<file path="src/rtl/palette_write_ctrl.sv">
// Palette RAM write-side controller: CPU address/data writes with auto-increment, bulk fill.
// Optional build macro PAL_MIRROR_EN mirrors universal-color writes into the other half.
module palette_write_ctrl #(
  parameter int ADDR_W   = 5,
  parameter int DATA_W   = 6,
  parameter int AUTO_INC = 1
) (
  input  logic              clk,
  input  logic              rst,
  input  logic              addr_we,
  input  logic              data_we,
  input  logic [7:0]        cpu_data,
  input  logic              fill_start,
  output logic              busy,
  output logic              overrun,
  output logic [ADDR_W-1:0] cur_addr,
  output logic              ram_we,
  output logic [ADDR_W-1:0] ram_addr,
  output logic [DATA_W-1:0] ram_din
);

`ifdef PAL_MIRROR_EN
  typedef enum logic [1:0] {IDLE, WRITE, MIRROR, FILL} state_t;
`else
  typedef enum logic [1:0] {IDLE, WRITE, FILL} state_t;
`endif

  localparam logic [ADDR_W-1:0] LAST = '1;
  localparam logic [ADDR_W-1:0] INC  = ADDR_W'(AUTO_INC);

  state_t state;
  logic   any_cmd;
  logic   unused_cpu_bits;

  assign any_cmd         = fill_start | data_we | addr_we;
  assign unused_cpu_bits = ^cpu_data;

  always_ff @(posedge clk) begin
    if (rst) begin
      state    <= IDLE;
      busy     <= 1'b0;
      overrun  <= 1'b0;
      cur_addr <= '0;
      ram_we   <= 1'b0;
      ram_addr <= '0;
      ram_din  <= '0;
    end else begin
      case (state)
        IDLE: begin
          if (fill_start) begin
            state    <= FILL;
            busy     <= 1'b1;
            ram_we   <= 1'b1;
            ram_addr <= '0;
            ram_din  <= cpu_data[DATA_W-1:0];
            if (data_we | addr_we) overrun <= 1'b1;
          end else if (data_we) begin
            // ram_addr keeps the pre-increment address for the mirror decision
            state    <= WRITE;
            busy     <= 1'b1;
            ram_we   <= 1'b1;
            ram_addr <= cur_addr;
            ram_din  <= cpu_data[DATA_W-1:0];
            cur_addr <= addr_we ? cpu_data[ADDR_W-1:0] : cur_addr + INC;
          end else if (addr_we) begin
            cur_addr <= cpu_data[ADDR_W-1:0];
          end
        end
        WRITE: begin
`ifdef PAL_MIRROR_EN
          if (ram_addr[1:0] == 2'b00) begin
            state    <= MIRROR;
            ram_addr <= {~ram_addr[ADDR_W-1], ram_addr[ADDR_W-2:0]};
          end else
`endif
          begin
            state  <= IDLE;
            busy   <= 1'b0;
            ram_we <= 1'b0;
          end
        end
`ifdef PAL_MIRROR_EN
        MIRROR: begin
          state  <= IDLE;
          busy   <= 1'b0;
          ram_we <= 1'b0;
        end
`endif
        FILL: begin
          if (ram_addr == LAST) begin
            state    <= IDLE;
            busy     <= 1'b0;
            ram_we   <= 1'b0;
            cur_addr <= '0;
          end else begin
            ram_addr <= ram_addr + 1'b1;
          end
        end
        default: begin
          state  <= IDLE;
          busy   <= 1'b0;
          ram_we <= 1'b0;
        end
      endcase

      if (state != IDLE && any_cmd) overrun <= 1'b1;
    end
  end

endmodule
</file>
<file path="config.mk">
export PLATFORM = ihp-sg13g2
export DESIGN_NAME = palette_write_ctrl
export DESIGN_NICKNAME = d
export VERILOG_FILES = /design/src/rtl/palette_write_ctrl.sv
export SDC_FILE = /design/constraint.sdc
export NUM_CORES = 1
export LEC_CHECK = 0
export BUFFER_PORTS_ARGS = -buffer_cell sg13g2_buf_4
export CAP_MARGIN = 20
export CORE_MARGIN = 25
export CORE_UTILIZATION = 42
export DETAILED_ROUTE_END_ITERATION = 12
export HOLD_SLACK_MARGIN = 0.05
export PLACE_DENSITY = 0.72
export SLEW_MARGIN = 20
export SYNTH_ARGS = -nofsm -noshare
export SYNTH_HDL_FRONTEND = slang
export SYNTH_SLANG_ARGS = --single-unit
</file>
<file path="constraint.sdc">
create_clock -name clk -period 1.7 [get_ports clk]
set_input_delay 0.34 -clock clk [delete_from_list [all_inputs] [get_ports clk]]
set_output_delay 0.34 -clock clk [all_outputs]
set_load 0.01 [all_outputs]
</file>
Word level (Yosys, flattened, before mapping)
Index checks and enable logic that the tools add are counted.
{"block": "totals", "reg_bits": 20, "word_cells": 55}
{"block": "op_classes", "add_sub_neg": 2, "eq_ne": 7, "mux": 24, "bitwise": 3, "reduce_logical": 13}
{"operator": "two-way mux 5 bit", "n": 8}
{"operator": "one-hot mux 5 bit (2 select lines)", "n": 2}
{"operator": "two-way mux 6 bit", "n": 2}
{"operator": "nonzero test 2 bit", "n": 6}
{"operator": "adder 5 x 1 -> 5 bit, second input constant", "n": 2}
{"operator": "two-way mux 1 bit", "n": 7}
{"operator": "two-way mux 2 bit", "n": 3}
{"operator": "inequality test 2 bit, second input constant", "n": 3}
{"operator": "inequality test 3 bit, second input constant", "n": 2}
{"operator": "AND reduction 3 bit", "n": 2}
{"operator": "== test 5 bit, second input constant", "n": 1}
{"operator": "one-hot mux 2 bit (2 select lines)", "n": 1}
{"operator": "AND reduction 2 bit", "n": 2}
{"operator": "AND reduction 4 bit", "n": 1}
{"operator": "bitwise OR 1 bit", "n": 3}
{"operator": "== test 2 bit, second input constant", "n": 1}
{"operator": "zero test 2 bit", "n": 1}
{"operator": "one-hot mux 1 bit (2 select lines)", "n": 1}
{"operator": "logical AND 1 bit", "n": 1}

Longest topological paths before layout
Gate-level depths: netlist of the first run.
{"block": "depth", "depth_word": 5, "mapped_depth": 6}

Least setup slack after synthesis of the first run
No wires, ideal clock.
{"block": "synth_timing", "kind": "input -> register", "start": "in fill_start", "end": "reg cur_addr[1]", "arrival_ns": 0.939, "setup_slack_ns": 0.623, "cell_stages": 5, "n_path_buf": 1, "path_cell_list": "buf_2 > nor3_2 > nand2_1 > a21o_1 > a221oi_1"}
{"block": "synth_between", "elab_chain_cells": 2}
{"item": "start: declaration", "line": "13", "text": "input logic fill_start,"}
{"item": "inequality test 2 bit (no source line)"}
{"item": "AND reduction 4 bit (no source line)"}
{"item": "end signal: assignment", "line": "64", "text": "cur_addr <= addr_we ? cpu_data[ADDR_W-1:0] : cur_addr + INC;"}
{"item": "end signal: assignment", "line": "66", "text": "cur_addr <= cpu_data[ADDR_W-1:0];"}
{"item": "end: declaration", "line": "16", "text": "output logic [ADDR_W-1:0] cur_addr,"}
No other way between the ends.
A chain may end at the register's enable or synchronous reset.

Worst setup path after layout of the first run
{"block": "layout_timing", "start": "reg ram_addr[2]", "end": "reg cur_addr[1]"}
{"block": "layout_between", "elab_chain_cells": 3}
{"item": "start: declaration", "line": "18", "text": "output logic [ADDR_W-1:0] ram_addr,"}
{"item": "start signal: assignment", "line": "62", "text": "ram_addr <= cur_addr;"}
{"item": "start signal: assignment", "line": "96", "text": "ram_addr <= ram_addr + 1'b1;"}
{"item": "== test 5 bit", "line": "90", "text": "if (ram_addr == LAST) begin"}
{"item": "inequality test 2 bit (no source line)"}
{"item": "AND reduction 4 bit (no source line)"}
No other way between the ends.

==> results of run 1 <==
## kinds of logic (layout without fill, tap and decap cells)
group | after synthesis | in the layout | synth area share, %
xor+xnor | 3 | 3 | 2.00
simple gates | 71 | 71 | 29.8
mux | 1 | 1 | 0.833
compound gates | 34 | 34 | 15.6
buf+inv | 17 | 51 | 6.50
other cells | 1 | 20 | 0.333
flops | 20 | 20 | 45.0
## worst min path at each step
stage | cells after the start | slack, ps | endpoint | from
after detailed placement | 2 | 300 | ram_din[2] | ram_din[2]
after CTS | 2 | 310 | ram_din[2] | ram_din[2]
after global routing | 2 | 310 | cur_addr[1] | rst
final | 2 | 300 | ram_din[2] | ram_din[2]
after floorplan | 2 | 300 | ram_din[0] | ram_din[0]
after global placement | 2 | 290 | ram_din[2] | ram_din[2]
## through the flow
step	hold WS, ps	instances	util, %	worst slack [ps]
2_1_floorplan	303	166	-	623
3_3_place_gp	291	195	55.5	409
3_5_place_dp	296	195	55.5	377
4_1_cts	308	200	57.0	487
5_1_grt	307	200	57.0	406
6_report	303	200	57.0	498
## state kept, by name (all words and copies together) (netlist names)
name and count:
ram_din 6, cur_addr 5, ram_addr 5, state 2, overrun 1, ram_we 1
## layout make-up
class / count / share of cell area, %
clock buffer: 5 / 2.62
inverter: 10 / 1.96
multi-input combinational: 109 / 37.8
sequential: 20 / 35.3
tie: 20 / 5.24
timing repair buffer: 36 / 17.0
## critical path: stages, from the launching register on
cell and delay [ps]:
dfrbpq_1 240, and4_1 240, nand3_1 250, a21o_1 180, a221oi_1 140
## placed cells by master (no fill, tap or decap)
cell / synthesis / routed
a22oi_1: 2 / 2
xnor2_1: 3 / 3
nor2_2: 1 / 1
nand3b_1: 1 / 1
buf_1: 3 / 7
mux2_1: 1 / 1
inv_1: 10 / 10
nor2_1: 6 / 6
and4_1: 1 / 1
nor2b_1: 3 / 3
nor3_1: 6 / 6
nand2_1: 20 / 20
nor2b_2: 1 / 1
nand3_1: 9 / 9
and3_1: 3 / 3
tiehi: 1 / 20
dfrbpq_1: 20 / 20
a221oi_1: 3 / 3
o21ai_1: 9 / 9
buf_4: 0 / 34
nand4_1: 3 / 3
nor4_1: 3 / 3
a21oi_1: 17 / 17
nand2b_1: 6 / 6
a21o_1: 3 / 3
or4_2: 1 / 1
nor3_2: 1 / 1
and2_1: 5 / 5
or2_1: 1 / 1
## report_power, final
| group | switching (mW) | internal, mW | total, mW |
|---|---|---|---|
| logic | 0.0799 | 0.0734 | 0.153 |
| registers | 0.0179 | 0.673 | 0.691 |
| clock network | 0.100 | 0.108 | 0.208 |
## layer usage
metal / global-route usage (%) / share of wire, % / wire (um)
Metal2: 11.3 / 46 / 2070
Metal3: 7.36 / 49 / 2190
Metal4: 0.226 / 5.2 / 233
Metal5: 0 / 0 / 0
==> impl_metrics.csv, run 1 <==
group,metric,value,unit
yosys,synth-main-ff-cell,"dfrbpq_1",
clock_tree,root_buffer,"buf_4",
clock_tree,cts.clk_slew.worst_paths,40,ps
timing,finalMaxSlewViolations,0,
timing,relSlewSlack,87.3,%
timing,min_period,1200,ps
global_routing,antenna_found_initial,0,
route,wirelength,4490,um
cells_and_area,area_delta_synth_final,27.3,%
critical_path,rrSetupSlack,500,ps
power_and_ir_drop,power,1.05,mW
timing,worst_pin_slew,318,ps
cells_and_area,multi_input_area,1050,um^2
route,drt_iter0_markers,122,
yosys,yosysSeqAreaShare,45.0,%
critical_path,crit_end,"cur_addr[1]",
floorplanning,die_area,14900,um^2
timing,rsz0062_at_grt,"no",
placement,place_area,2700,um^2
floorplanning,core,4870,um^2
route,drc,0,
global_routing,grt_max_degree,9,
critical_path,cp_data_required_time,1740,ps
job,cap_violations,0,
floorplanning,die_y,122,um
route,routedWlPerCell,22.5,um
timing,max_freq,0.832,GHz
critical_path,crit_type,"flip-flop to flip-flop",
clock_tree,cts_tree,"done",
outcome,status,"finished clean",
yosys,avgSynthCellArea,14.8,um^2
global_routing,grt_pass1_vias,1163,
clock_tree,numCtsBuffers,5,
yosys,syn_inst,147,
cells_and_area,n_antenna_cell,0,
timing,hold_viol_final,0,
critical_path,cp.arrival,1240,ps
global_routing,grt_pass1_wl,7320,um
clock_tree,clock_latency,190,ps
timing,skew,1.75,ps
route,drt-vias-per-instance,5.77,
yosys,yosysWarningCount,1,
clock_tree,cts_hold_buf,0,
clock_tree,clock-sinks,20,
timing,fin_setup_tns,0,ps
worst_hold_path,hp-class,"flip-flop to flip-flop",
cells_and_area,fill_cells,280,
route,final_antenna_net_count,0,
placement,post-dp-hpwl,3670,um
power_and_ir_drop,ir_drop,2.52,mV
route,vias,1154,
critical_path,cp-end-kind,"flip-flop",
yosys,ys_ff_latch,20,
global_routing,grt_use_total,4.61,%
clock_tree,cts_setup_buffers,0,
critical_path,r2r-start,"ram_addr[2]",
critical_path,start_kind,"flip-flop",
floorplanning,pin_count,32,
critical_path,timing.rr.end,"cur_addr[1]",
floorplanning,die_w,122,um
power_and_ir_drop,p_leak,144,nW
cells_and_area,nets,215,
yosys,synth_commonest_cells,"20 x dfrbpq_1, 20 x nand2_1, 17 x a21oi_1",
power_and_ir_drop,power_density,380,nW/um^2
global_routing,overflow,0,
route,first_pass_iters,4,
placement,io_buffers,29,
yosys,yosys.area.top_type_share,45.0,%
yosys,synth_cell_types,30,
cells_and_area,regArea,980,um^2
floorplanning,rows,18,
timing,finalSetupViolCount,0,
clock_tree,clock_path_buffers,2,
cells_and_area,drive_above_1_share,19.0,%
placement,place_congestion,0.485,
yosys,synth_area_leaders,"dfrbpq_1 45%, a21oi_1 7.1%, nand2_1 6.7%",
timing,post-route-period-util,70.7,%
yosys,synth_area,2180,um^2
floorplanning,nWellTaps,0,
clock_tree,cts_resized,0,
critical_path,path_max_fanout,6,
timing,fanout_violations,0,
critical_path,crit_path_start,"ram_addr[2]",
cells_and_area,finish.instance_area,2770,um^2
clock_tree,htree_num_levels,2,
floorplanning,start_util,44.7,%
yosys,yosysTopAreaCell,"dfrbpq_1",
critical_path,r2r_cells,4,
Power figures use the tool's default switching activity.
==> run 2: changes to the inputs <==
==> constraint.sdc (replaced) <==
create_clock -name clk -period 1.2 [get_ports clk]
set_input_delay 0.24 -clock clk [delete_from_list [all_inputs] [get_ports clk]]
set_output_delay 0.24 -clock clk [all_outputs]
set_load 0.01 [all_outputs]
==> run 2 against run 1 <==
Die area unchanged. Via count increased by 0.61%. Fmax increased by 13%. Non-clock buffer count increased by 4. Clock-buffer cell count unchanged. Global-route usage decreased by 0.077 points. Hold slack got worse by 110 ps. Highest routed layer unchanged. Critical endpoint is now cur_addr[4]. Critical path depth increased by 2. Final area increased by 1.1%. Worst setup slack got worse by 370 ps.
==> impl_metrics.csv, run 2 (synthesized netlist as in run 1, its figures left out) <==
group,metric,value,unit
outcome,status,"finished clean",
timing,worst_pin_slew,308,ps
global_routing,antenna_found_initial,0,
timing,max_freq,0.937,GHz
floorplanning,nWellTaps,0,
placement,io_buffers,29,
timing,skew,2.49,ps
critical_path,cp_data_required_time,1270,ps
clock_tree,cts_setup_buffers,0,
cells_and_area,largest_reg_flops,6,
clock_tree,numCtsBuffers,5,
power_and_ir_drop,p_int,1.21,mW
floorplanning,die_area,14900,um^2
cells_and_area,n_antenna_cell,0,
global_routing,gr-usage-metal2,11.3,%
route,routedWlPerCell,22.4,um
cells_and_area,layout_common_cells,"34 x buf_4, 20 x nand2_1, 20 x dfrbpq_1, 20 x tiehi, 17 x a21oi_1",
global_routing,grt.busiest_layer,"Metal2",
clock_tree,htree_num_levels,2,
cells_and_area,reg_top3,"ram_din x6, cur_addr x5, ram_addr x5",
timing,hold_viol_final,0,
floorplanning,pin_count,32,
cells_and_area,final_common_cell,"buf_4",
route,wirelength,4560,um
timing,relSlewSlack,87.7,%
placement,place_congestion,0.489,
power_and_ir_drop,p_leak,144,nW
job,cap_violations,0,
route,drt_iter0_markers,62,
global_routing,grt_pass1_wl,7320,um
clock_tree,cts.clk_slew.worst_paths,40,ps
timing,fanout_violations,0,
route,drc,0,
global_routing,grt_use_total,4.53,%
global_routing,overflow,0,
placement,place_area,2730,um^2
floorplanning,die_y,122,um
power_and_ir_drop,ir_drop,3.36,mV
worst_hold_path,hp-class,"input pin to flip-flop",
power_and_ir_drop,seqPwrFrac,65.8,%
cells_and_area,area_delta_synth_final,28.8,%
floorplanning,core,4870,um^2
clock_tree,cts_hold_buf,0,
route,drt-vias-per-instance,5.69,
cells_and_area,drive_above_1_share,19.1,%
critical_path,crit_type,"flip-flop to flip-flop",
cells_and_area,largest_register,"ram_din",
global_routing,grt_pass1_vias,1180,
timing,rsz0062_at_grt,"no",
cells_and_area,finish.instance_area,2800,um^2
critical_path,cp.arrival,1140,ps
clock_tree,root_buffer,"buf_4",
floorplanning,start_util,44.7,%
power_and_ir_drop,switching_power,0.277,mW
timing,finalSetupViolCount,0,
critical_path,cp-end-kind,"flip-flop",
clock_tree,clock_latency,190,ps
floorplanning,rows,18,
route,first_pass_iters,4,
global_routing,metal3_usage,7.31,%
timing,finalMaxSlewViolations,0,
clock_tree,cts_tree,"done",
timing,post-route-period-util,88.9,%
global_routing,use_metal4,0,%
power_and_ir_drop,power_density,532,nW/um^2
power_and_ir_drop,power_frac_clock,19.5,%
clock_tree,clock_path_buffers,2,
clock_tree,cts_resized,0,
power_and_ir_drop,switching_share,18.5,%
cells_and_area,nets,219,
floorplanning,die_w,122,um
timing,fin_setup_tns,0,ps
critical_path,start_kind,"flip-flop",
timing,min_period,1070,ps
power_and_ir_drop,p_comb_share,14.6,%
placement,post-dp-hpwl,3910,um
global_routing,grt_max_degree,9,
route,vias,1161,
critical_path,path_max_fanout,6,
route,final_antenna_net_count,0,
clock_tree,clock-sinks,20,
[run 2: area by class of cell]
class | instances | area [um^2]
fill | 270 | 2060
multi-input combinational | 109 | 1050
sequential | 20 | 980
timing repair buffer | 40 | 503
tie | 20 | 145
clock buffer | 5 | 72.6
inverter | 10 | 54.4
[run 2: worst max-delay path, cell delays in order (launching register included)]
cell      delay [ps]
dfrbpq_1         230
buf_1            140
nor2b_2          130
nand3_1          140
buf_1            140
a22oi_1          100
o21ai_1           80
[run 2: stage by stage]
stage / util, % / std cells / hold WS [ps] / setup WS [ps] / total power, mW
floorplan: - / 166 / 303 / 188 / 1.11
global placement: 56.1 / 199 / 291 / 156 / 1.21
global route: 57.6 / 204 / 181 / 35.2 / 1.56
detailed placement: 56.1 / 199 / 297 / 153 / 1.21
finish: 57.6 / 204 / 195 / 133 / 1.49
CTS: 57.6 / 204 / 187 / 144 / 1.51
[run 2: worst paths after layout]
path,startpoint,end,slack (ps),depth (start not counted)
worst max-delay path,state[0],cur_addr[4],130,6
worst min-delay path,rst,cur_addr[1],190,2
worst min register to register,ram_din[1],ram_din[1],300,2
worst max register to register,state[0],cur_addr[4],130,6
[run 2: routing by layer]
| metal | wire [um] | part of all wire [%] |
|---|---|---|
| Metal5 | 0 | 0 |
| Metal4 | 169 | 3.7 |
| Metal3 | 2170 | 47 |
| Metal2 | 2230 | 49 |
[run 2: power groups by stage]
stage	Sequential (mW)	Clock, mW	Combinational, mW
3_5_place_dp	0.993	0	0.220
5_1_grt	0.986	0.332	0.244
3_3_place_gp	0.991	0	0.217
2_1_floorplan	0.991	0	0.117
4_1_cts	0.982	0.306	0.220
6_report	0.982	0.291	0.218
==> run 3: changes to the inputs <==
--- a/config.mk
+++ b/config.mk
@@ -8,10 +8,10 @@
 export BUFFER_PORTS_ARGS = -buffer_cell sg13g2_buf_4
 export CAP_MARGIN = 20
 export CORE_MARGIN = 25
-export CORE_UTILIZATION = 42
+export CORE_UTILIZATION = 54
 export DETAILED_ROUTE_END_ITERATION = 12
 export HOLD_SLACK_MARGIN = 0.05
-export PLACE_DENSITY = 0.72
+export PLACE_DENSITY = 0.88
 export SLEW_MARGIN = 20
 export SYNTH_ARGS = -nofsm -noshare
 export SYNTH_HDL_FRONTEND = slang
==> run 3 against run 2 <==
Sequential power decreased by 0.5%. Sequential share of layout area increased by 0.46 points. Combinational power about the same. Non-clock buffer count decreased by 1. Worst setup slack improved by 17 ps. Die area decreased by 13%. Clock power decreased by 27%. Clock skew increased by 0.95 ps. Cell count decreased by 0.49%. Global-route usage increased by 0.73 points. Flip-flop and latch count unchanged.
==> impl_metrics.csv, run 3 (synthesized netlist as in run 1, its figures left out) <==
group,metric,value,unit
outcome,status,"finished clean",
clock_tree,cts.clk_slew.worst_paths,50,ps
timing,worst_pin_slew,337,ps
timing,relSlewSlack,86.6,%
clock_tree,cts_tree,"done",
critical_path,cp.arrival,1100,ps
global_routing,grt_pass1_vias,1173,
timing,skew,3.44,ps
cells_and_area,nets,218,
floorplanning,pin_count,32,
cells_and_area,multi_input_area,1050,um^2
route,routedWlPerCell,22.5,um
placement,post-dp-hpwl,3800,um
cells_and_area,drive_above_1_share,18.7,%
floorplanning,rows,16,
power_and_ir_drop,power,1.41,mW
timing,hold_viol_final,0,
cells_and_area,n_antenna_cell,0,
cells_and_area,largest_register,"ram_din",
critical_path,path_max_fanout,5,
power_and_ir_drop,p_leak,80.1,nW
route,drt-vias-per-instance,5.85,
cells_and_area,area_delta_synth_final,27.1,%
global_routing,grt_pass1_wl,7320,um
global_routing,overflow,0,
global_routing,grt_max_degree,9,
critical_path,cp-end-kind,"flip-flop",
clock_tree,numCtsBuffers,5,
clock_tree,root_buffer,"buf_2",
critical_path,cp_data_required_time,1250,ps
placement,place_congestion,0.504,
global_routing,grt_use_total,5.26,%
timing,finalSetupViolCount,0,
timing,fanout_violations,0,
timing,post-route-period-util,87.5,%
cells_and_area,regArea,980,um^2
clock_tree,cts_hold_buf,0,
worst_hold_path,hp-class,"input pin to flip-flop",
cells_and_area,fill_cells,183,
timing,finalMaxSlewViolations,0,
power_and_ir_drop,power_density,509,nW/um^2
cells_and_area,reg_top3,"ram_din x6, cur_addr x5, ram_addr x5",
cells_and_area,largest_reg_flops,6,
route,final_antenna_net_count,0,
clock_tree,clock_path_buffers,2,
global_routing,antenna_found_initial,0,
placement,io_buffers,29,
cells_and_area,layout_common_cells,"29 x buf_4, 20 x nand2_1, 20 x dfrbpq_1, 20 x tiehi, 17 x a21oi_1",
route,drt_iter0_markers,103,
route,wirelength,4560,um
floorplanning,die_y,114,um
floorplanning,die_w,114,um
critical_path,start_kind,"flip-flop",
clock_tree,cts_setup_buffers,0,
floorplanning,die_area,12900,um^2
timing,fin_setup_tns,0,ps
route,vias,1188,
floorplanning,nWellTaps,0,
job,cap_violations,0,
clock_tree,clock-sinks,20,
cells_and_area,final_common_cell,"buf_4",
timing,rsz0062_at_grt,"no",
timing,max_freq,0.952,GHz
critical_path,crit_type,"flip-flop to flip-flop",
floorplanning,start_util,57.3,%
timing,min_period,1050,ps
route,drc,0,
clock_tree,htree_num_levels,2,
clock_tree,cts_resized,0,
clock_tree,clock_latency,190,ps
power_and_ir_drop,ir_drop,5.56,mV
route,first_pass_iters,4,
floorplanning,core,3800,um^2
## run 3: path summary, 6_finish.rpt
kind                             startpoint          end  slack (ps)  cells past startpoint
worst max-delay path            ram_addr[2]  cur_addr[1]         150                      4
worst min-delay path                    rst     state[1]         210                      2
worst min register to register   ram_din[5]   ram_din[5]         310                      2
worst max register to register  ram_addr[2]  cur_addr[1]         150                      4
## run 3: per-layer routing
metal   GRT usage, %  vias to the layer above  wire [um]
Metal1             -                      619          -
Metal2          13.8                      505       2310
Metal3          7.79                       64       1960
Metal4         0.225                        0        286
Metal5             0                        -          0
## run 3: metrics by stage
step	utilization, %	instances	cell area (um^2)	hold slack (ps)	setup slack (ps)
finish	72.8	203	2770	209	150
global route	72.8	203	2770	181	57.8
CTS	72.8	203	2770	199	151
detailed placement	71.6	198	2720	299	133
global placement	71.6	198	2720	291	176
floorplan	-	166	2320	303	188
## run 3: critical path, cell delays in order, from the launching register on
cell and delay, ps:
dfrbpq_1 240, and4_1 250, nand3_1 160, a21o_1 150, a221oi_1 120
## run 3: area by class of cell
class	count	share of cell area, %
Inverter	10	1.97
Multi-Input combinational cell	109	37.9
Clock buffer	5	1.64
Timing Repair Buffer	39	17.8
Tie cell	20	5.25
Sequential cell	20	35.4
## run 3: where the power goes
part	switching, mW	internal [mW]
Clock	0.130	0.0827
Combinational	0.113	0.106
Sequential	0.0267	0.950
Total	0.269	1.14
